`config.mk`:
```
export PLATFORM = ihp-sg13g2
export DESIGN_NAME = fetch_ctrl
export DESIGN_NICKNAME = d
export VERILOG_FILES = /design/src/rtl/fetch_pkg.sv /design/src/rtl/fetch_buf.sv /design/src/rtl/fetch_ctrl.sv
export SDC_FILE = /design/constraint.sdc
export NUM_CORES = 1
export LEC_CHECK = 0
export BUFFER_PORTS_ARGS = -buffer_cell sg13g2_buf_2
export CAP_MARGIN = 0
export CORE_MARGIN = 25
export CORE_UTILIZATION = 25
export DETAILED_ROUTE_END_ITERATION = 10
export GPL_ROUTABILITY_DRIVEN = 1
export PLACE_DENSITY_LB_ADDON = 0.3
export RECOVER_POWER = 25
export SYNTH_ARGS = -nofsm -noshare
export SYNTH_HDL_FRONTEND = slang
export SYNTH_SLANG_ARGS = --single-unit
export TNS_END_PERCENT = 50
```
`constraint.sdc`:
```
create_clock -name clk -period 1.82 [get_ports clk]
set_clock_uncertainty 0.05 [all_clocks]
set_input_delay 0.182 -clock clk [delete_from_list [all_inputs] [get_ports clk]]
set_output_delay 0.182 -clock clk [all_outputs]
set_load 0.01 [all_outputs]
```
`src/rtl/fetch_pkg.sv`:
```
// Shared types and defaults for the instruction-fetch front end.
package fetch_pkg;

    typedef enum logic [1:0] {
        S_BOOT = 2'd0,
        S_REQ  = 2'd1,
        S_WAIT = 2'd2
    } state_e;

    localparam logic [31:0] RESET_PC_DEF = 32'h0000_0064;
    localparam int          DEPTH_DEF    = 2;
    localparam logic [31:0] WORD_MASK    = 32'hFFFF_FFFC;

    function automatic logic [31:0] word_align(input logic [31:0] addr);
        return addr & WORD_MASK;
    endfunction

endpackage

```
`src/rtl/fetch_buf.sv`:
```
// Small FIFO of fetched {pc, inst} pairs; flush wins over push and pop.
module fetch_buf
    import fetch_pkg::*;
#(
    parameter int DEPTH = DEPTH_DEF
) (
    input  logic                       clk,
    input  logic                       rstn,
    input  logic                       push,
    input  logic                       pop,
    input  logic                       flush,
    input  logic [31:0]                in_pc,
    input  logic [31:0]                in_inst,
    output logic [$clog2(DEPTH+1)-1:0] count,
    output logic                       head_valid,
    output logic [31:0]                head_pc,
    output logic [31:0]                head_inst
);

    localparam int CW = $clog2(DEPTH + 1);
    localparam int PW = (DEPTH > 1) ? $clog2(DEPTH) : 1;

    logic [31:0]   pc_mem_r   [DEPTH];
    logic [31:0]   inst_mem_r [DEPTH];
    logic [PW-1:0] rd_ptr_r;
    logic [PW-1:0] wr_ptr_r;
    logic [CW-1:0] count_r;

    function automatic logic [PW-1:0] next_ptr(input logic [PW-1:0] p);
        if (p == PW'(DEPTH - 1)) begin
            return '0;
        end else begin
            return p + PW'(1);
        end
    endfunction

    // Storage, pointers and occupancy.
    always_ff @(posedge clk or negedge rstn) begin
        if (!rstn) begin
            rd_ptr_r <= '0;
            wr_ptr_r <= '0;
            count_r  <= '0;
            for (int i = 0; i < DEPTH; i++) begin
                pc_mem_r[i]   <= 32'h0;
                inst_mem_r[i] <= 32'h0;
            end
        end else if (flush) begin
            rd_ptr_r <= '0;
            wr_ptr_r <= '0;
            count_r  <= '0;
        end else begin
            if (push) begin
                pc_mem_r[wr_ptr_r]   <= in_pc;
                inst_mem_r[wr_ptr_r] <= in_inst;
                wr_ptr_r             <= next_ptr(wr_ptr_r);
            end
            if (pop) begin
                rd_ptr_r <= next_ptr(rd_ptr_r);
            end
            case ({push, pop})
                2'b10:   count_r <= count_r + CW'(1);
                2'b01:   count_r <= count_r - CW'(1);
                default: count_r <= count_r;
            endcase
        end
    end

    assign count      = count_r;
    assign head_valid = (count_r != '0);
    assign head_pc    = head_valid ? pc_mem_r[rd_ptr_r]   : 32'h0;
    assign head_inst  = head_valid ? inst_mem_r[rd_ptr_r] : 32'h0;

endmodule

```
`src/rtl/fetch_ctrl.sv`:
```
// Fetch sequencer: owns the fetch PC, issues single-outstanding imem requests,
// buffers returned instructions for decode and handles branch redirects.
module fetch_ctrl
    import fetch_pkg::*;
#(
    parameter logic [31:0] RESET_PC = RESET_PC_DEF,
    parameter int          DEPTH    = DEPTH_DEF
) (
    input  logic        clk,
    input  logic        rstn,
    input  logic        redirect_valid,
    input  logic [31:0] redirect_pc,
    output logic        imem_req,
    output logic [31:0] imem_addr,
    input  logic        imem_gnt,
    input  logic        imem_rvalid,
    input  logic [31:0] imem_rdata,
    output logic        if_valid,
    output logic [31:0] if_pc,
    output logic [31:0] if_inst,
    input  logic        if_ready
);

    localparam int CW = $clog2(DEPTH + 1);

    state_e        state_r, state_n_s;
    logic [31:0]   pc_r, pc_adv_s, pc_n_s, tgt_s;
    logic          inflight_r, infl_n_s;
    logic [31:0]   infl_pc_r, infl_pc_n_s;
    logic          drop_r, drop_n_s;
    logic          req_r, req_n_s;
    logic [31:0]   addr_r;
    logic [CW-1:0] count_s, count_n_s;
    logic          gnt_fire_s, rv_s, push_s, pop_s, credit_s;

    assign gnt_fire_s = req_r & imem_gnt;
    assign rv_s       = imem_rvalid & inflight_r;
    assign push_s     = rv_s & ~drop_r & ~redirect_valid;
    assign pop_s      = if_valid & if_ready;
    assign tgt_s      = word_align(redirect_pc);

    fetch_buf #(.DEPTH(DEPTH)) u_buf (
        .clk        (clk),
        .rstn       (rstn),
        .push       (push_s),
        .pop        (pop_s),
        .flush      (redirect_valid),
        .in_pc      (infl_pc_r),
        .in_inst    (imem_rdata),
        .count      (count_s),
        .head_valid (if_valid),
        .head_pc    (if_pc),
        .head_inst  (if_inst)
    );

    // Occupancy the buffer will have after this edge, used for the credit check.
    always_comb begin
        count_n_s = count_s;
        if (redirect_valid) begin
            count_n_s = '0;
        end else begin
            case ({push_s, pop_s})
                2'b10:   count_n_s = count_s + CW'(1);
                2'b01:   count_n_s = count_s - CW'(1);
                default: count_n_s = count_s;
            endcase
        end
    end

    // Next-state logic for the sequencer and its transaction bookkeeping.
    always_comb begin
        state_n_s   = state_r;
        pc_adv_s    = pc_r;
        infl_n_s    = inflight_r;
        infl_pc_n_s = infl_pc_r;
        drop_n_s    = drop_r;
        case (state_r)
            S_BOOT: begin
                state_n_s = S_REQ;
            end
            S_REQ: begin
                if (gnt_fire_s) begin
                    infl_n_s    = 1'b1;
                    infl_pc_n_s = pc_r;
                    pc_adv_s    = pc_r + 32'd4;
                    drop_n_s    = redirect_valid;
                    state_n_s   = S_WAIT;
                end else begin
                    state_n_s = S_REQ;
                end
            end
            S_WAIT: begin
                if (rv_s) begin
                    infl_n_s  = 1'b0;
                    drop_n_s  = 1'b0;
                    state_n_s = S_REQ;
                end else if (redirect_valid) begin
                    drop_n_s = 1'b1;
                end else begin
                    drop_n_s = drop_r;
                end
            end
            default: begin
                state_n_s = S_BOOT;
            end
        endcase
    end

    // A redirect always overrides the sequential advance, even on a grant.
    assign pc_n_s   = redirect_valid ? tgt_s : pc_adv_s;
    assign credit_s = (32'(count_n_s) + 32'(infl_n_s)) < 32'(DEPTH);
    assign req_n_s  = (state_n_s == S_REQ) && credit_s;

    // Sequencer state and registered imem request outputs.
    always_ff @(posedge clk or negedge rstn) begin
        if (!rstn) begin
            state_r    <= S_BOOT;
            pc_r       <= RESET_PC;
            inflight_r <= 1'b0;
            infl_pc_r  <= 32'h0;
            drop_r     <= 1'b0;
            req_r      <= 1'b0;
            addr_r     <= word_align(RESET_PC);
        end else begin
            state_r    <= state_n_s;
            pc_r       <= pc_n_s;
            inflight_r <= infl_n_s;
            infl_pc_r  <= infl_pc_n_s;
            drop_r     <= drop_n_s;
            req_r      <= req_n_s;
            addr_r     <= word_align(pc_n_s);
        end
    end

    assign imem_req  = req_r;
    assign imem_addr = addr_r;

endmodule

```
`ihp-sg13g2_excerpts/config.mk`:
```
# Excerpt of ihp-sg13g2/config.mk
# The design's config.mk overrides what is set with ?=.
export DONT_USE_CELLS += \
sg13g2_lgcp_1 \
sg13g2_sighold \
sg13g2_slgcp_1 \
sg13g2_dfrbp_2
export CORE_MARGIN ?= 17.5
export PLACE_DENSITY ?= 0.65
export MIN_ROUTING_LAYER    ?= Metal2
export MAX_ROUTING_LAYER    ?= Metal5
```
`ihp-sg13g2_excerpts/tech.lef`:
```
# Excerpt of ihp-sg13g2/lef/sg13g2_tech.lef
LAYER Metal1
  TYPE ROUTING ;
  DIRECTION HORIZONTAL ;
  PITCH 0.42 ;
  WIDTH 0.16 ;
END Metal1
LAYER Metal2
  TYPE ROUTING ;
  DIRECTION VERTICAL ;
  PITCH 0.48 ;
  WIDTH 0.20 ;
END Metal2
LAYER Metal3
  TYPE ROUTING ;
  DIRECTION HORIZONTAL ;
  PITCH 0.42 ;
  WIDTH 0.20 ;
END Metal3
LAYER Metal4
  TYPE ROUTING ;
  DIRECTION VERTICAL ;
  PITCH 0.48 ;
  WIDTH 0.20 ;
END Metal4
LAYER Metal5
  TYPE ROUTING ;
  DIRECTION HORIZONTAL ;
  PITCH 0.42 ;
  WIDTH 0.20 ;
END Metal5
# Excerpt of ihp-sg13g2/lef/sg13g2_stdcell.lef
SITE CoreSite
  CLASS CORE ;
  SIZE 0.48 BY 3.78 ;
END CoreSite
```
`ihp-sg13g2_excerpts/setRC.tcl`:
```
# Excerpt of ihp-sg13g2/setRC.tcl
# Resistance in kohm and capacitance in pF, per um of wire. Final timing uses extracted values instead.
set_layer_rc -layer Metal2 -resistance 2.53519E-03 -capacitance 1.69121E-04
set_layer_rc -layer Metal3 -resistance 1.54329E-03 -capacitance 1.82832E-04
set_layer_rc -layer Metal4 -resistance 6.31424E-04 -capacitance 1.66454E-04
set_layer_rc -layer Metal5 -resistance 6.84051E-04 -capacitance 8.57431E-05
set_wire_rc -signal -resistance 2.07259E-03 -capacitance 1.73072E-04
set_wire_rc -clock -resistance 2.48603E-03 -capacitance 1.44812E-04
```
`ihp-sg13g2_excerpts/cells.lib`:
```
/* Excerpt of the cell library that the flow read, with its values unchanged. It holds, for a
   selection of cell families, the type with the most total area after synthesis of the first run.
   It also covers part of the worst setup path after layout of the first run. Some of that path's
   arcs have their delay table, in full. Further tables are examples, with their first few index
   points only. Other cells, attributes and tables are omitted. */
/* ihp-sg13g2/lib/sg13g2_stdcell_typ_1p20V_25C.lib */
library (sg13g2_stdcell_typ_1p20V_25C) {
  delay_model : table_lookup;
  capacitive_load_unit (1,pf);
  leakage_power_unit : "1pW";
  time_unit : "1ns";
  voltage_unit : "1V";
  nom_temperature : 25;
  nom_voltage : 1.2;
  operating_conditions (sg13g2_stdcell_typ_1p20V_25C) {
    process : 1;
    temperature : 25;
    voltage : 1.2;
  }
  lu_table_template (TIMING_DELAY_7x7ds1) {
    variable_1 : input_net_transition;
    variable_2 : total_output_net_capacitance;
  }
  power_lut_template (passive_POWER_7x1ds1) {
    variable_1 : input_transition_time;
  }
  cell (sg13g2_a21oi_1) {
    area : 9.072;
    cell_leakage_power : 114.477;
    pin (Y) {
      direction : "output";
      function : "!((A1*A2)+B1)";
      max_capacitance : 0.3;
      timing () {
        related_pin : "A1";
        timing_sense : negative_unate;
        timing_type : combinational;
        cell_rise (TIMING_DELAY_7x7ds1) {
          index_1 ("0.0186, 0.0966, 0.174, 0.3294, 0.6408, 1.263, 2.5074");
          index_2 ("0.001, 0.0234, 0.039, 0.0648, 0.108, 0.18, 0.3");
          values ( \
            "0.0469102, 0.178703, 0.268736, 0.417645, 0.666346, 1.08112, 1.77306", \
            "0.0726478, 0.211162, 0.301619, 0.450773, 0.700058, 1.11469, 1.80719", \
            "0.0867366, 0.238452, 0.33006, 0.479457, 0.728737, 1.14493, 1.8359", \
            "0.104241, 0.286579, 0.384197, 0.536899, 0.787412, 1.20277, 1.8944", \
            "0.123357, 0.362764, 0.476565, 0.644055, 0.90416, 1.32262, 2.015", \
            "0.142695, 0.469674, 0.613915, 0.814119, 1.10644, 1.5496, 2.25152", \
            "0.167298, 0.610371, 0.806202, 1.06678, 1.42268, 1.93598, 2.69387" \
          );
        }
      }
    }
    pin (A1) {
      direction : "input";
      capacitance : 0.00301392;
      rise_capacitance : 0.00298592;
      fall_capacitance : 0.00304192;
    }
    pin (A2) {
      direction : "input";
      capacitance : 0.00304949;
      rise_capacitance : 0.00309582;
      fall_capacitance : 0.00300316;
    }
    pin (B1) {
      direction : "input";
      capacitance : 0.00287829;
      rise_capacitance : 0.0029488;
      fall_capacitance : 0.00280779;
    }
  }
  cell (sg13g2_buf_2) {
    area : 9.072;
    pin (X) {
      direction : "output";
      function : "A";
      max_capacitance : 0.6;
      timing () {
        related_pin : "A";
        timing_sense : positive_unate;
        timing_type : combinational;
        cell_rise (TIMING_DELAY_7x7ds1) {
          index_1 ("0.0186, 0.0966, 0.174, 0.3294, 0.6408, 1.263, 2.5074");
          index_2 ("0.001, 0.0468, 0.078, 0.1296, 0.216, 0.36, 0.6");
          values ( \
            "0.0560683, 0.126202, 0.169967, 0.241918, 0.362315, 0.562233, 0.895548", \
            "0.0935084, 0.164723, 0.20844, 0.280341, 0.400506, 0.601202, 0.934418", \
            "0.117733, 0.190429, 0.234213, 0.306203, 0.42641, 0.626761, 0.960431", \
            "0.152792, 0.229717, 0.272788, 0.344359, 0.46425, 0.664215, 0.997503", \
            "0.200937, 0.287749, 0.330368, 0.401223, 0.520785, 0.719891, 1.05289", \
            "0.26609, 0.368462, 0.411913, 0.48229, 0.601108, 0.800279, 1.13212", \
            "0.354724, 0.48041, 0.528316, 0.600564, 0.719995, 0.917843, 1.24889" \
          );
        }
      }
    }
    pin (A) {
      direction : "input";
      capacitance : 0.00261926;
      rise_capacitance : 0.002663;
      fall_capacitance : 0.00257552;
    }
  }
  cell (sg13g2_dfrbpq_1) {
    area : 48.9888;
    cell_leakage_power : 510.516;
    pin (Q) {
      direction : "output";
      function : "IQ";
      max_capacitance : 0.3;
    }
    pin (CLK) {
      direction : "input";
      capacitance : 0.00276968;
      rise_capacitance : 0.00296935;
      fall_capacitance : 0.00253673;
      internal_power () {
        rise_power (passive_POWER_7x1ds1) {
          index_1 ("0.0186, 0.0966");
          values ( \
            "0.0110468, 0.0106605" \
          );
        }
      }
    }
    pin (D) {
      direction : "input";
      capacitance : 0.00141962;
      rise_capacitance : 0.00140953;
      fall_capacitance : 0.00142972;
    }
    pin (RESET_B) {
      direction : "input";
      capacitance : 0.00508666;
      rise_capacitance : 0.00509659;
      fall_capacitance : 0.00507838;
    }
    ff (IQ,IQN) {
      clear : "RESET_B'";
      clocked_on : "CLK";
      next_state : "D";
    }
  }
  cell (sg13g2_mux2_1) {
    area : 18.144;
    cell_leakage_power : 246.339;
    pin (X) {
      direction : "output";
      function : "(!S*A0)+(S*A1)";
      max_capacitance : 0.3;
    }
    pin (A0) {
      direction : "input";
      capacitance : 0.00278055;
      rise_capacitance : 0.00282301;
      fall_capacitance : 0.00273808;
    }
    pin (A1) {
      direction : "input";
      capacitance : 0.00288461;
      rise_capacitance : 0.0029269;
      fall_capacitance : 0.00284232;
    }
    pin (S) {
      direction : "input";
      capacitance : 0.00505031;
      rise_capacitance : 0.00509659;
      fall_capacitance : 0.00500403;
    }
  }
  cell (sg13g2_nand2_1) {
    area : 7.2576;
    cell_leakage_power : 81.2456;
    pin (Y) {
      direction : "output";
      function : "!(A*B)";
      max_capacitance : 0.3;
    }
    pin (A) {
      direction : "input";
      capacitance : 0.00288593;
      rise_capacitance : 0.00292764;
      fall_capacitance : 0.00284422;
    }
    pin (B) {
      direction : "input";
      capacitance : 0.00297812;
      rise_capacitance : 0.00309603;
      fall_capacitance : 0.0028602;
    }
  }
  cell (sg13g2_xnor2_1) {
    area : 14.5152;
    cell_leakage_power : 194.767;
    pin (Y) {
      direction : "output";
      function : "!(A^B)";
      max_capacitance : 0.3;
    }
    pin (A) {
      direction : "input";
      capacitance : 0.00562179;
      rise_capacitance : 0.00565498;
      fall_capacitance : 0.0055886;
    }
    pin (B) {
      direction : "input";
      capacitance : 0.00508831;
      rise_capacitance : 0.00510961;
      fall_capacitance : 0.00506701;
    }
  }
}
```
# Cells and area after synthesis of the first run, for the excerpt's cell types
[synth_cells_by_type] cell="dfrbpq_1" count=193 area_um2=9454.8
[synth_cells_by_type] cell="mux2_1" count=146 area_um2=2649.0
[synth_cells_by_type] cell="nand2_1" count=109 area_um2=791.1
[synth_cells_by_type] cell="a21oi_1" count=67 area_um2=607.8
[synth_cells_by_type] cell="xnor2_1" count=26 area_um2=377.4
[synth_cells_by_type] cell="buf_2" count=18 area_um2=163.3
[synth_cells_by_type] cell="types not in the excerpt (25)" count=244 area_um2=2429.4
[synth_cells_by_type] cell="total" count=803 area_um2=16472.9

# Cell delays on the worst setup path of the routed design of the first run
# Loads are pin plus wire capacitance. Wire resistance can move a delay away from a plain table lookup.
[layout_path_start] path_type="reg2out" launch_clock_arrival_ns=0.3795
[layout_arcs] cell="dfrbpq_2" pins="CLK->Q" edge_in_out="rise->rise" input_wire_delay_ns=0.0000 in_slew_ns=0.0300 load_cap_pF=0.0276 arc_delay_ns=0.2145
[layout_arcs] cell="buf_2" pins="A->X" edge_in_out="rise->rise" input_wire_delay_ns=0.0005 in_slew_ns=0.0674 load_cap_pF=0.0499 arc_delay_ns=0.1538
[layout_arcs] cell="buf_1" pins="A->X" edge_in_out="rise->rise" input_wire_delay_ns=0.0013 in_slew_ns=0.1084 load_cap_pF=0.0276 arc_delay_ns=0.1640
[layout_arcs] cell="buf_2" pins="A->X" edge_in_out="rise->rise" input_wire_delay_ns=0.0002 in_slew_ns=0.1188 load_cap_pF=0.0323 arc_delay_ns=0.1492
[layout_arcs] cell="nand2_1" pins="A->Y" edge_in_out="rise->fall" input_wire_delay_ns=0.0002 in_slew_ns=0.0766 load_cap_pF=0.0037 arc_delay_ns=0.0601
[layout_arcs] cell="a21oi_1" pins="A1->Y" edge_in_out="fall->rise" input_wire_delay_ns=0.0000 in_slew_ns=0.0430 load_cap_pF=0.0109 arc_delay_ns=0.1142
[layout_arcs] cell="buf_2" pins="A->X" edge_in_out="rise->rise" input_wire_delay_ns=0.0002 in_slew_ns=0.1158 load_cap_pF=0.0127 arc_delay_ns=0.1178
[layout_path_end] t_arrival_ns=1.3559 required_ns=1.5880 slack_ns=0.2321

==> results of run 1 <==
-- stage by stage --
stage	utilization (%)	instance area, µm²	cells	worst slack (ns)	power (mW)
floorplan	-	16490	806	0.5994	10.53
global placement	28.32	18350	1025	0.2650	11.66
detailed placement	28.32	18350	1025	0.2703	11.70
CTS	32.27	20910	1139	0.05194	15.78
global route	32.25	20900	1139	0.06458	16.37
finish	32.25	20900	1139	0.2321	15.60
-- area by class of cell --
class                           count  area share (%)
Tie cell                            4          0.1389
Clock inverter                      1         0.02605
Multi-Input combinational cell    531           30.30
Clock buffer                       49           7.197
Inverter                           13          0.3386
Sequential cell                   193           45.25
Timing Repair Buffer              348           16.75
-- path summary, 6_finish.rpt --
check | slack, ns | to | from
min in group asynchronous | 0.32 | u_buf.pc_mem_r[15] | rstn
setup reg to reg | 0.33 | pc_r[10] | state_r[0]
max in group asynchronous | 0.79 | u_buf.inst_mem_r[46] | rstn
hold reg to reg | 0.25 | infl_pc_r[10] | infl_pc_r[10]
hold / removal | 0.06 | u_buf.wr_ptr_r | redirect_valid
setup / recovery | 0.23 | if_inst[10] | u_buf.rd_ptr_r
-- per-layer routing --
metal	vias to the layer above	track usage, %
Metal1	3556	-
Metal2	2990	11.36
Metal3	52	9.133
Metal4	0	0
Metal5	-	0
-- worst min-delay path, delay by kind of cell --
kind | cells | cell delay, ns
buffers and inverters | 2 | 0.22
and+or+nand+nor | 1 | 0.05
-- what timing repair did --
action                                  4_1_cts  5_1_grt
endpoints found under the setup margin       36        6
hold buffers                                 64        0
hold endpoints to repair                     96        0
resized for setup                             2        3
setup buffers                                 0        0
-- power breakdown --
group,switching (mW),internal [mW]
sequential,0.663,8.08
clock,1.33,2.61
combinational,1.21,1.70
total,3.20,12.4
-- flip-flops by register name (all words and copies together), names as in the netlist --
register	cells
state_r	2
u_buf.inst_mem_r	64
u_buf.wr_ptr_r	1
inflight_r	1
imem_req	1
infl_pc_r	30
drop_r	1
u_buf.pc_mem_r	60
u_buf.rd_ptr_r	1
u_buf.count	2
pc_r	30
-- logic make-up (layout without fill, tap and decap cells) --
| logic type | after synthesis | in the layout | share of synthesized area (%) |
|---|---|---|---|
| mux | 146 | 146 | 16.08 |
| buf+inv | 78 | 411 | 4.141 |
| other cells | 1 | 4 | 0.04406 |
| simple gates | 245 | 245 | 13.56 |
| compound gates | 110 | 110 | 6.135 |
| xor+xnor | 30 | 30 | 2.643 |
| flops | 193 | 193 | 57.40 |
-- cell usage in the layout, fill, tap and decap left out --
master,Yosys,final
sg13g2_nand4_1,5,5
sg13g2_xnor2_1,26,26
sg13g2_dfrbpq_1,193,192
sg13g2_buf_4,5,1
sg13g2_dfrbpq_2,0,1
sg13g2_o21ai_1,39,39
sg13g2_nor4_2,14,14
sg13g2_inv_1,13,14
sg13g2_and2_1,3,3
sg13g2_nand2_2,1,1
sg13g2_a21oi_1,67,67
sg13g2_or2_1,2,2
sg13g2_nand3b_1,1,1
sg13g2_nor2b_1,6,6
sg13g2_and4_1,3,3
sg13g2_nand3_1,8,8
sg13g2_nand2_1,109,109
sg13g2_a22oi_1,1,1
sg13g2_buf_1,39,102
sg13g2_a21o_1,3,3
sg13g2_nor2_1,12,11
sg13g2_mux2_1,146,146
sg13g2_and3_1,1,1
sg13g2_xor2_1,4,4
sg13g2_nor3_1,10,10
sg13g2_nor4_1,4,4
sg13g2_nand2b_1,64,64
sg13g2_tielo,1,4
sg13g2_buf_16,1,16
sg13g2_nor2_2,0,1
sg13g2_or4_1,2,2
sg13g2_buf_2,18,177
sg13g2_dlygate4sd3_1,0,64
sg13g2_buf_8,2,37
==> results.toml, run 1 <==
[floorplanning]
initial_utilization_pct = 25.42
tapCellCount = 0
fp.dieH_um = 306.7
die_width_um = 306.7
row_count = 67
core-area_mm2 = 0.06479
floorplan.die_area_mm2 = 0.09406
num_io_pins = 168

[setup_path]
worstPathBufferInverterCount = 4
required_time_of_the_worst_setup_path_ns = 1.59
critPathTopFamily = "buffers and inverters"
worstSetupEndpointType = "output port"
timing.critical_path.slowest_stage_cell = "sg13g2_dfrbpq_2"
worst-endpoint-arrival_ns = 1.36
critPathMaxStageDelay_ns = 0.21
critical_path.most_common_cell = "sg13g2_buf_2"
critical_path_class = "flop to output port"
cp_cell_sequence = "buf_2 -> buf_1 -> buf_2 -> nand2_1 -> a21oi_1 -> buf_2"
worst-path-stages = 6
worst_r2r_path_depth = 7
timing.critical_path.fanout_max = 8
startpoint_type = "flop"

[layout]
regArea_mm2 = 0.009457
fillers = 4149
multi_input_comb_area_mm2 = 0.006332
finalNetCount = 1210
share_of_post_route_cells_with_drive_strength_above_1_pct = 21.77
number_of_antenna_cells_inserted = 0
area_growth_syn_to_layout_pct = 26.86

[placed_design]
place_hpwl_mm = 28.02
port_buffers = 161
gp_routability_congestion = 0.5256

[routing]
wl_metal2_mm = 18.00
routed_via_density = 5.793
dr_wl_metal4_um = 318
detailroute.wirelength.metal3_mm = 17.88
detailed_route_wl_mm = 36.20
via_count = 6598
dr.pass1.iters = 4
top_layer = "Metal4"
drtAntennaViolNets = 0
drt-wirelength-per-cell_um = 31.78
initial_drc_count = 329
drc_errors = 0

[global_routing]
largest_net_degree_at_the_start_of_global_routing = 17
gr-total-overflow = 0
grt_usage_pct = 5.079
antenna_found_initial = 0
via_count_of_the_first_global_routing_pass = 7361
grt_first_pass_wirelength_mm = 53.78

[min_path]
min-delay-path-class = "primary input to flop"
hold_path_depth = 3

[logic_synthesis]
netlist_area_mm2 = 0.01647
area_contributors_post_synth = "sg13g2_dfrbpq_1 57%, sg13g2_mux2_1 16%, sg13g2_nand2_1 4.8%, sg13g2_a21oi_1 3.7%, sg13g2_nand2b_1 3.5%"
netlist.area_leader.share_pct = 57.40
synth_ff_type = "sg13g2_dfrbpq_1"
postSynthRegisterBits = 193
post-synth-top-area-cell = "sg13g2_dfrbpq_1"
yosys.cell_count.top_type = "sg13g2_dfrbpq_1"
synthesis.area_per_instance_um2 = 20.51
synthDistinctLibCells = 31
ys_top_cells_by_count = "193 x sg13g2_dfrbpq_1, 146 x sg13g2_mux2_1, 109 x sg13g2_nand2_1"
seq_area_frac_synth_pct = 57.40
netlist_instances = 803
synth.yosys.warnings = 1

[clock_network]
cts_root_buffer = "sg13g2_buf_8"
cts_tree = "done"
worst_setup_hold_path_clk_slew_ns = 0.03
clock_sinks = 193
h_tree_levels = 5
worstSkewPairLatency_ns = 0.38
numCtsBuffers = 49
max-clock-path-buffers = 3

[sta]
finalSetupTns_ns = 0
finalHoldWorstSlack_ns = 0.06158
timing.max_slew.rel_slack_pct = 85.12
max_clock_freq_mhz = 629.8
timing.final.hold_violations = 0
maxSlewViolCount = 0
grt_setup_unrepaired = "false"
fin_crit_sh_pct = 87.25
post-route-min-period_ns = 1.588
drv_fanout = 1
final_setup_violation_count = 0
actual_slew_at_the_worst_max_slew_pin_ns = 0.3730

[status]
status = "complete, but fails checks"
violations = "max-fanout violations"

[power]
pwr_density_cell_mw_per_mm2 = 746.4
vdd.ir_drop.worst_v = 0.006380
p_leak_nw = 2889

[job]
max_cap_violations = 0
No activity file was read; power rests on OpenSTA's default activity.
==> inputs of run 2 (changes only) <==
--- a/config.mk
+++ b/config.mk
@@ -5,6 +5,7 @@
 export SDC_FILE = /design/constraint.sdc
 export NUM_CORES = 1
 export LEC_CHECK = 0
+export ABC_AREA = 1
 export BUFFER_PORTS_ARGS = -buffer_cell sg13g2_buf_2
 export CAP_MARGIN = 0
 export CORE_MARGIN = 25
==> run 2 against run 1 <==
Net effect:
- the run ends with max-fanout violations, negative setup slack unresolved
- final cell count is 24% higher
- critical path depth grew 9
- sequential cell count unchanged
- largest cell class unchanged
- combinational power grew 31%
- clock-buffer cell count increased by 1
- non-clock buffer count rose by 67
- via count increased by 18%
- global-route usage increased by 0.24 points
- synthesized area shrank 2.6%
- power increased by 5.7%
==> results.toml, run 2 <==
[power]
power_switching_share_pct = 25.58
power.share.clock_pct = 24.0
p_leak_nw = 2747
vdd.ir_drop.worst_v = 0.006794
seq_power_share_pct = 52.8
cellInternalPower_mw = 12.26
share_comb_of_total_power_pct = 23.1
pwr_density_cell_mw_per_mm2 = 782.2
power.net_switching_mw = 4.216

[routing]
wl_metal2_mm = 17.70
detailroute.wirelength.metal3_mm = 19.58
dr.pass1.iters = 4
drc_errors = 0
detailed_route_wl_mm = 37.57
via_count = 7757
dr_wl_metal4_um = 298
drt-wirelength-per-cell_um = 26.69
drtAntennaViolNets = 0
routed_via_density = 5.509
initial_drc_count = 147

[global_routing]
gr-total-overflow = 0
grt_usage_pct = 5.322
antenna_found_initial = 0
via_count_of_the_first_global_routing_pass = 8473
grt_first_pass_wirelength_mm = 57.29
largest_net_degree_at_the_start_of_global_routing = 17

[layout]
share_of_post_route_cells_with_drive_strength_above_1_pct = 17.33
finalNetCount = 1478
largest_reg_flops = 64
final_cell_mix = "234 x sg13g2_o21ai_1, 189 x sg13g2_dfrbpq_1, 173 x sg13g2_buf_2"
area_growth_syn_to_layout_pct = 31.39
largest-register = "u_buf.inst_mem_r"
number_of_antenna_cells_inserted = 0
finalCoreUtilization_pct = 33.45
layout_commonest_cell = "sg13g2_o21ai_1"
layout.cell_area.non_filler_mm2 = 0.02107
largestRegisters = "u_buf.inst_mem_r x64, u_buf.pc_mem_r x60"

[logic_synthesis]
seq_area_frac_synth_pct = 58.96
netlist_area_mm2 = 0.01604
netlist.area_leader.share_pct = 58.96
synth_ff_type = "sg13g2_dfrbpq_1"
netlist_instances = 1008
area_contributors_post_synth = "sg13g2_dfrbpq_1 59%, sg13g2_o21ai_1 13%, sg13g2_nand2_1 7.1%, sg13g2_inv_1 5.2%, sg13g2_a21oi_1 4.8%"
yosys.cell_count.top_type = "sg13g2_o21ai_1"
synthesis.area_per_instance_um2 = 15.91
synthDistinctLibCells = 23
synth.yosys.warnings = 1
post-synth-top-area-cell = "sg13g2_dfrbpq_1"
postSynthRegisterBits = 193
ys_top_cells_by_count = "234 x sg13g2_o21ai_1, 193 x sg13g2_dfrbpq_1, 157 x sg13g2_nand2_1"

[floorplanning]
row_count = 66
fp.dieH_um = 303.3
core-area_mm2 = 0.06299
num_io_pins = 168
die_width_um = 303.3
tapCellCount = 0
initial_utilization_pct = 25.46
floorplan.die_area_mm2 = 0.09198

[setup_path]
critical_path_class = "flop to flop"
worstPathBufferInverterCount = 2
cp_cell_sequence = "inv_4 -> nand3_1 -> nor3_2 -> nand4_1 -> nor3_2 -> nand4_1 -> nor3_2 -> nand4_1 -> nor3_2 -> nand4_1 -> nor3_2 -> buf_2 -> nand2_2 -> xor2_1 -> o21ai_1"
timing.critical_path.slowest_stage_cell = "sg13g2_dfrbpq_2"
critical_path.most_common_cell = "sg13g2_nor3_2"
worstSetupEndpointType = "flop"
startpoint_type = "flop"
required_time_of_the_worst_setup_path_ns = 2.01
timing.critical_path.fanout_max = 3
worst-endpoint-arrival_ns = 2.28
critPathMaxStageDelay_ns = 0.19
critPathTopFamily = "simple AND/OR/NAND/NOR gates"

[clock_network]
cts_root_buffer = "sg13g2_buf_8"
h_tree_levels = 5
worst_setup_hold_path_clk_slew_ns = 0.03
numCtsBuffers = 49
max-clock-path-buffers = 3
cts_tree = "done"
worstSkewPairLatency_ns = 0.37
clock_sinks = 193

[placed_design]
port_buffers = 161
postPlaceCellArea_mm2 = 0.01839
place_hpwl_mm = 29.02
gp_routability_congestion = 0.5161

[sta]
actual_slew_at_the_worst_max_slew_pin_ns = 0.2541
max_clock_freq_mhz = 479.4
timing.max_slew.rel_slack_pct = 89.87
timing.final.hold_violations = 0
drv_fanout = 1
final_setup_violation_count = 11
maxSlewViolCount = 0
grt_setup_unrepaired = "true"
post-route-min-period_ns = 2.086
postLayoutSetupSlackWorst_ns = -0.2658
fin_crit_sh_pct = 114.6

[status]
violations = "max-fanout violations, negative setup slack"
status = "complete, but fails checks"

[min_path]
min-delay-path-class = "primary input to asynchronous set/reset pin"

[job]
max_cap_violations = 0
run 2: cell count changes after synthesis, moves of 15 or more:
cell             before  now
sg13g2_nand2b_1      64    6
sg13g2_buf_1         39   69
sg13g2_inv_1         13  152
sg13g2_a22oi_1        1   31
sg13g2_mux2_1       146    0
sg13g2_a21oi_1       67   84
sg13g2_nor2_1        12   31
sg13g2_nand2_1      109  157
sg13g2_buf_2         18    0
sg13g2_o21ai_1       39  234
sg13g2_xnor2_1       26   11
run 2: area by class of cell:
| class | instances | area, µm² |
|---|---|---|
| Clock buffer | 50 | 1511 |
| Clock inverter | 1 | 5.443 |
| Fill cell | 4117 | 41920 |
| Inverter | 153 | 840.1 |
| Multi-Input combinational cell | 592 | 5247 |
| Sequential cell | 193 | 9462 |
| Tie cell | 4 | 29.03 |
| Timing Repair Buffer | 415 | 3977 |
run 2: power by group through the flow:
stage / combinational (mW) / sequential (mW) / clock, mW
2_1_floorplan: 2.12 / 8.64 / 0
3_3_place_gp: 3.77 / 8.75 / 0
3_5_place_dp: 3.81 / 8.77 / 0
4_1_cts: 3.93 / 8.72 / 4.04
5_1_grt: 4.42 / 8.84 / 4.20
6_report: 3.82 / 8.71 / 3.96
run 2: metrics by stage:
step           instances  TNS, ns  power, mW  setup slack, ns  hold WS [ns]
6_report            1408   -1.883      16.48          -0.2658        0.1103
5_1_grt             1408   -4.165      17.47          -0.4595        0.1262
4_1_cts             1410   -2.544      16.69          -0.3062      0.009285
3_5_place_dp        1278   -1.860      12.58          -0.2989        0.2311
3_3_place_gp        1278   -1.468      12.52          -0.2569        0.2278
2_1_floorplan       1011   -4.872      10.76          -0.6592        0.2179
run 2: path summary, 6_finish.rpt:
| kind | start | end | slack, ns | cells after the start |
|---|---|---|---|---|
| max in group asynchronous | rstn | u_buf.pc_mem_r[9] | 0.79 | 4 |
| min | rstn | pc_r[28] | 0.11 | 1 |
| min in group clk | infl_pc_r[29] | infl_pc_r[29] | 0.24 | 2 |
| max reg2reg | pc_r[2] | pc_r[28] | -0.27 | 15 |
| max | pc_r[2] | pc_r[28] | -0.27 | 15 |
| min reg2reg | infl_pc_r[29] | infl_pc_r[29] | 0.24 | 2 |
run 2: per-layer routing:
layer / track usage [%] / part of all wire (%) / vias up
Metal3: 10.04 / 52 / 37
Metal2: 11.26 / 47 / 3471
Metal5: 0 / 0 / -
Metal4: 0.05504 / 0.79 / 0
Metal1: - / - / 4249
run 2: cell families (layout without fill, tap and decap cells):
| group | after synthesis | after routing | synth area share (%) |
|---|---|---|---|
| AND/OR/NAND/NOR | 225 | 225 | 10.95 |
| buffers and inverters | 222 | 619 | 8.350 |
| flip-flops | 193 | 193 | 58.96 |
| other | 1 | 4 | 0.04526 |
| AO/OA/AOI/OAI | 351 | 351 | 20.25 |
| XOR/XNOR | 16 | 16 | 1.448 |
run 2: repair_timing:
item                                    CTS  global route
hold endpoints to repair                 98             0
setup buffers                            15             2
gates resized for setup                   2             7
pin swaps                                 2             3
hold buffers                             66             0
endpoints found under the setup margin   11            51
==> inputs of run 3 (changes only) <==
--- a/config.mk
+++ b/config.mk
@@ -12,6 +12,7 @@
 export CORE_UTILIZATION = 25
 export DETAILED_ROUTE_END_ITERATION = 10
 export GPL_ROUTABILITY_DRIVEN = 1
+export MAX_ROUTING_LAYER = Metal4
 export PLACE_DENSITY_LB_ADDON = 0.3
 export RECOVER_POWER = 25
 export SYNTH_ARGS = -nofsm -noshare
==> constraint.sdc (replaced) <==
create_clock -name clk -period 1.82 [get_ports clk]
set_clock_uncertainty 0.05 [all_clocks]
set_input_delay 0.182 -clock clk [delete_from_list [all_inputs] [get_ports clk]]
set_output_delay 0.182 -clock clk [all_outputs]
set_load 0.005 [all_outputs]
==> run 3 against run 2 <==
Net effect:
- the run still ends with max-fanout violations, negative setup slack unresolved
- fmax hardly changed
- sequential share of layout area about the same
- die area unchanged
- design area about the same
- setup slack improved by 0.0016 ns
- via count is 0.32% lower
- non-clock buffer count shrank 6
- clock power about the same
- sequential power hardly changed
- combinational power down 2%
- wire length decreased by 0.63%
- critical path type unchanged
- highest routed layer unchanged
==> results.toml, run 3 (synthesized netlist as in run 2, its figures left out) <==
[placed_design]
pre_cts_slack_ns = -0.2532
port_buffers = 161
place_hpwl_mm = 29.07
gp_routability_congestion = 0.6445

[layout]
area_growth_syn_to_layout_pct = 31.28
finalNetCount = 1472
largestRegisters = "u_buf.inst_mem_r x64, u_buf.pc_mem_r x60"
largest_reg_flops = 64
fillers = 4153
number_of_antenna_cells_inserted = 0
largest-register = "u_buf.inst_mem_r"
finalCoreUtilization_pct = 33.43
final_cell_mix = "234 x sg13g2_o21ai_1, 190 x sg13g2_dfrbpq_1, 182 x sg13g2_buf_2"
layout_commonest_cell = "sg13g2_o21ai_1"
share_of_post_route_cells_with_drive_strength_above_1_pct = 18.13

[global_routing]
grt_first_pass_wirelength_mm = 56.76
largest_net_degree_at_the_start_of_global_routing = 17
grt_usage_pct = 7.272
gr-total-overflow = 0
antenna_found_initial = 0
via_count_of_the_first_global_routing_pass = 8430

[clock_network]
h_tree_levels = 5
cts_tree = "done"
max-clock-path-buffers = 3
worst_setup_hold_path_clk_slew_ns = 0.03
numCtsBuffers = 49
clock_sinks = 193
worstSkewPairLatency_ns = 0.37
cts_root_buffer = "sg13g2_buf_8"

[routing]
via_count = 7732
drc_errors = 0
drtAntennaViolNets = 0
dr.pass1.iters = 6
detailed_route_wl_mm = 37.34
routed_via_density = 5.519
drt-wirelength-per-cell_um = 26.65
initial_drc_count = 254

[sta]
grt_setup_unrepaired = "true"
postLayoutSetupSlackWorst_ns = -0.2642
maxSlewViolCount = 0
timing.final.hold_violations = 0
post-route-min-period_ns = 2.084
final_setup_violation_count = 9
max_clock_freq_mhz = 479.8
timing.max_slew.rel_slack_pct = 86.00
drv_fanout = 1
actual_slew_at_the_worst_max_slew_pin_ns = 0.3512
fin_crit_sh_pct = 114.5

[floorplanning]
tapCellCount = 0
num_io_pins = 168
core-area_mm2 = 0.06299
fp.dieH_um = 303.3
floorplan.die_area_mm2 = 0.09198
row_count = 66
die_width_um = 303.3
initial_utilization_pct = 25.46

[setup_path]
startpoint_type = "flop"
worst-endpoint-arrival_ns = 2.29
regToRegEndpoint = "pc_r[30]"
critical_path_class = "flop to flop"
required_time_of_the_worst_setup_path_ns = 2.02
worstSetupEndpointType = "flop"
timing.reg2reg.setup_slack_ns = -0.26
worst_r2r_path_depth = 15
timing.critical_path.fanout_max = 3
regToRegStartpoint = "pc_r[2]"

[status]
status = "complete, but fails checks"
violations = "max-fanout violations, negative setup slack"

[power]
pwr_density_cell_mw_per_mm2 = 777.9
vdd.ir_drop.worst_v = 0.006698
p_leak_nw = 2744

[min_path]
timing.hold.worst.start = "redirect_valid"
min-delay-path-class = "primary input to flop"
hold_end = "u_buf.wr_ptr_r"
hold_path_depth = 4

[job]
max_cap_violations = 0
==> run 3: cell types whose count changed in the layout (fill, tap and decap cells not counted), sizes merged <==
cell / before / now
buf: 399 / 394
dlygate4sd3: 66 / 64
==> run 3: cell type report <==
type                       count  area (µm²)  share of cell area (%)
multi-input combinational    592        5244                   24.91
tie                            4       29.03                  0.1379
timing repair buffer         409        3972                   18.86
clock buffer                  49        1504                   7.144
sequential                   193        9460                   44.93
inverter                     153       840.1                   3.990
clock inverter                 1       5.443                 0.02585
==> run 3: worst max-delay path, cell delays in order (launching register included) <==
cell and delay (ns):
sg13g2_dfrbpq_2 0.19, sg13g2_inv_4 0.02, sg13g2_nand3_1 0.10, sg13g2_nor3_2 0.10
sg13g2_nand4_1 0.15, sg13g2_nor3_2 0.11, sg13g2_nand4_1 0.16, sg13g2_nor3_2 0.12
sg13g2_nand4_1 0.16, sg13g2_nor3_2 0.13, sg13g2_nand4_1 0.15, sg13g2_nor3_2 0.15
sg13g2_nand4_1 0.17, sg13g2_buf_1 0.10, sg13g2_nand2_1 0.03, sg13g2_o21ai_1 0.07
==> run 3: worst max path at each step <==
stage            start  endpoint  slack, ns
3_3_place_gp   pc_r[2]  pc_r[28]      -0.26
3_5_place_dp   pc_r[2]  pc_r[28]      -0.25
6_report       pc_r[2]  pc_r[30]      -0.26
2_1_floorplan  pc_r[2]  pc_r[31]      -0.65
5_1_grt        pc_r[2]  pc_r[28]      -0.49
4_1_cts        pc_r[2]  pc_r[28]      -0.27
==> run 3: power by group <==
group	total [mW]	internal [mW]	switching, mW
combinational	3.73	1.56	2.17
clock	3.94	2.61	1.33
sequential	8.71	8.14	0.565
total	16.4	12.3	4.07
==> run 3: timing repair <==
| action | in CTS | in global routing |
|---|---|---|
| cloned | 0 | 0 |
| hold buffers | 64 | 0 |
| endpoints found under the hold margin | 95 | 0 |
| endpoints found under the setup margin | 15 | 23 |
| pin swaps | 4 | 3 |
| setup buffers | 21 | 2 |
| gates resized for setup | 3 | 6 |
==> run 3: routing by layer <==
| layer | wire, µm | GRT usage (%) | vias to the layer above |
|---|---|---|---|
| Metal2 | 18180 | 11.29 | 3473 |
| Metal5 | 0 | - | - |
| Metal1 | - | - | 4227 |
| Metal4 | 114 | 0 | 0 |
| Metal3 | 19040 | 9.853 | 32 |
==> run 3: per-stage QoR <==
stage	area (µm²)	hold WS (ns)	TNS, ns	power [mW]	cells
3_5_place_dp	18460	0.2307	-1.531	12.48	1280
5_1_grt	21050	0.01204	-3.981	17.36	1401
4_1_cts	21170	0.004204	-2.527	16.58	1415
2_1_floorplan	16070	0.2179	-4.741	10.61	1011
6_report	21050	0.02596	-1.611	16.38	1401
3_3_place_gp	18450	0.2269	-1.491	12.42	1279
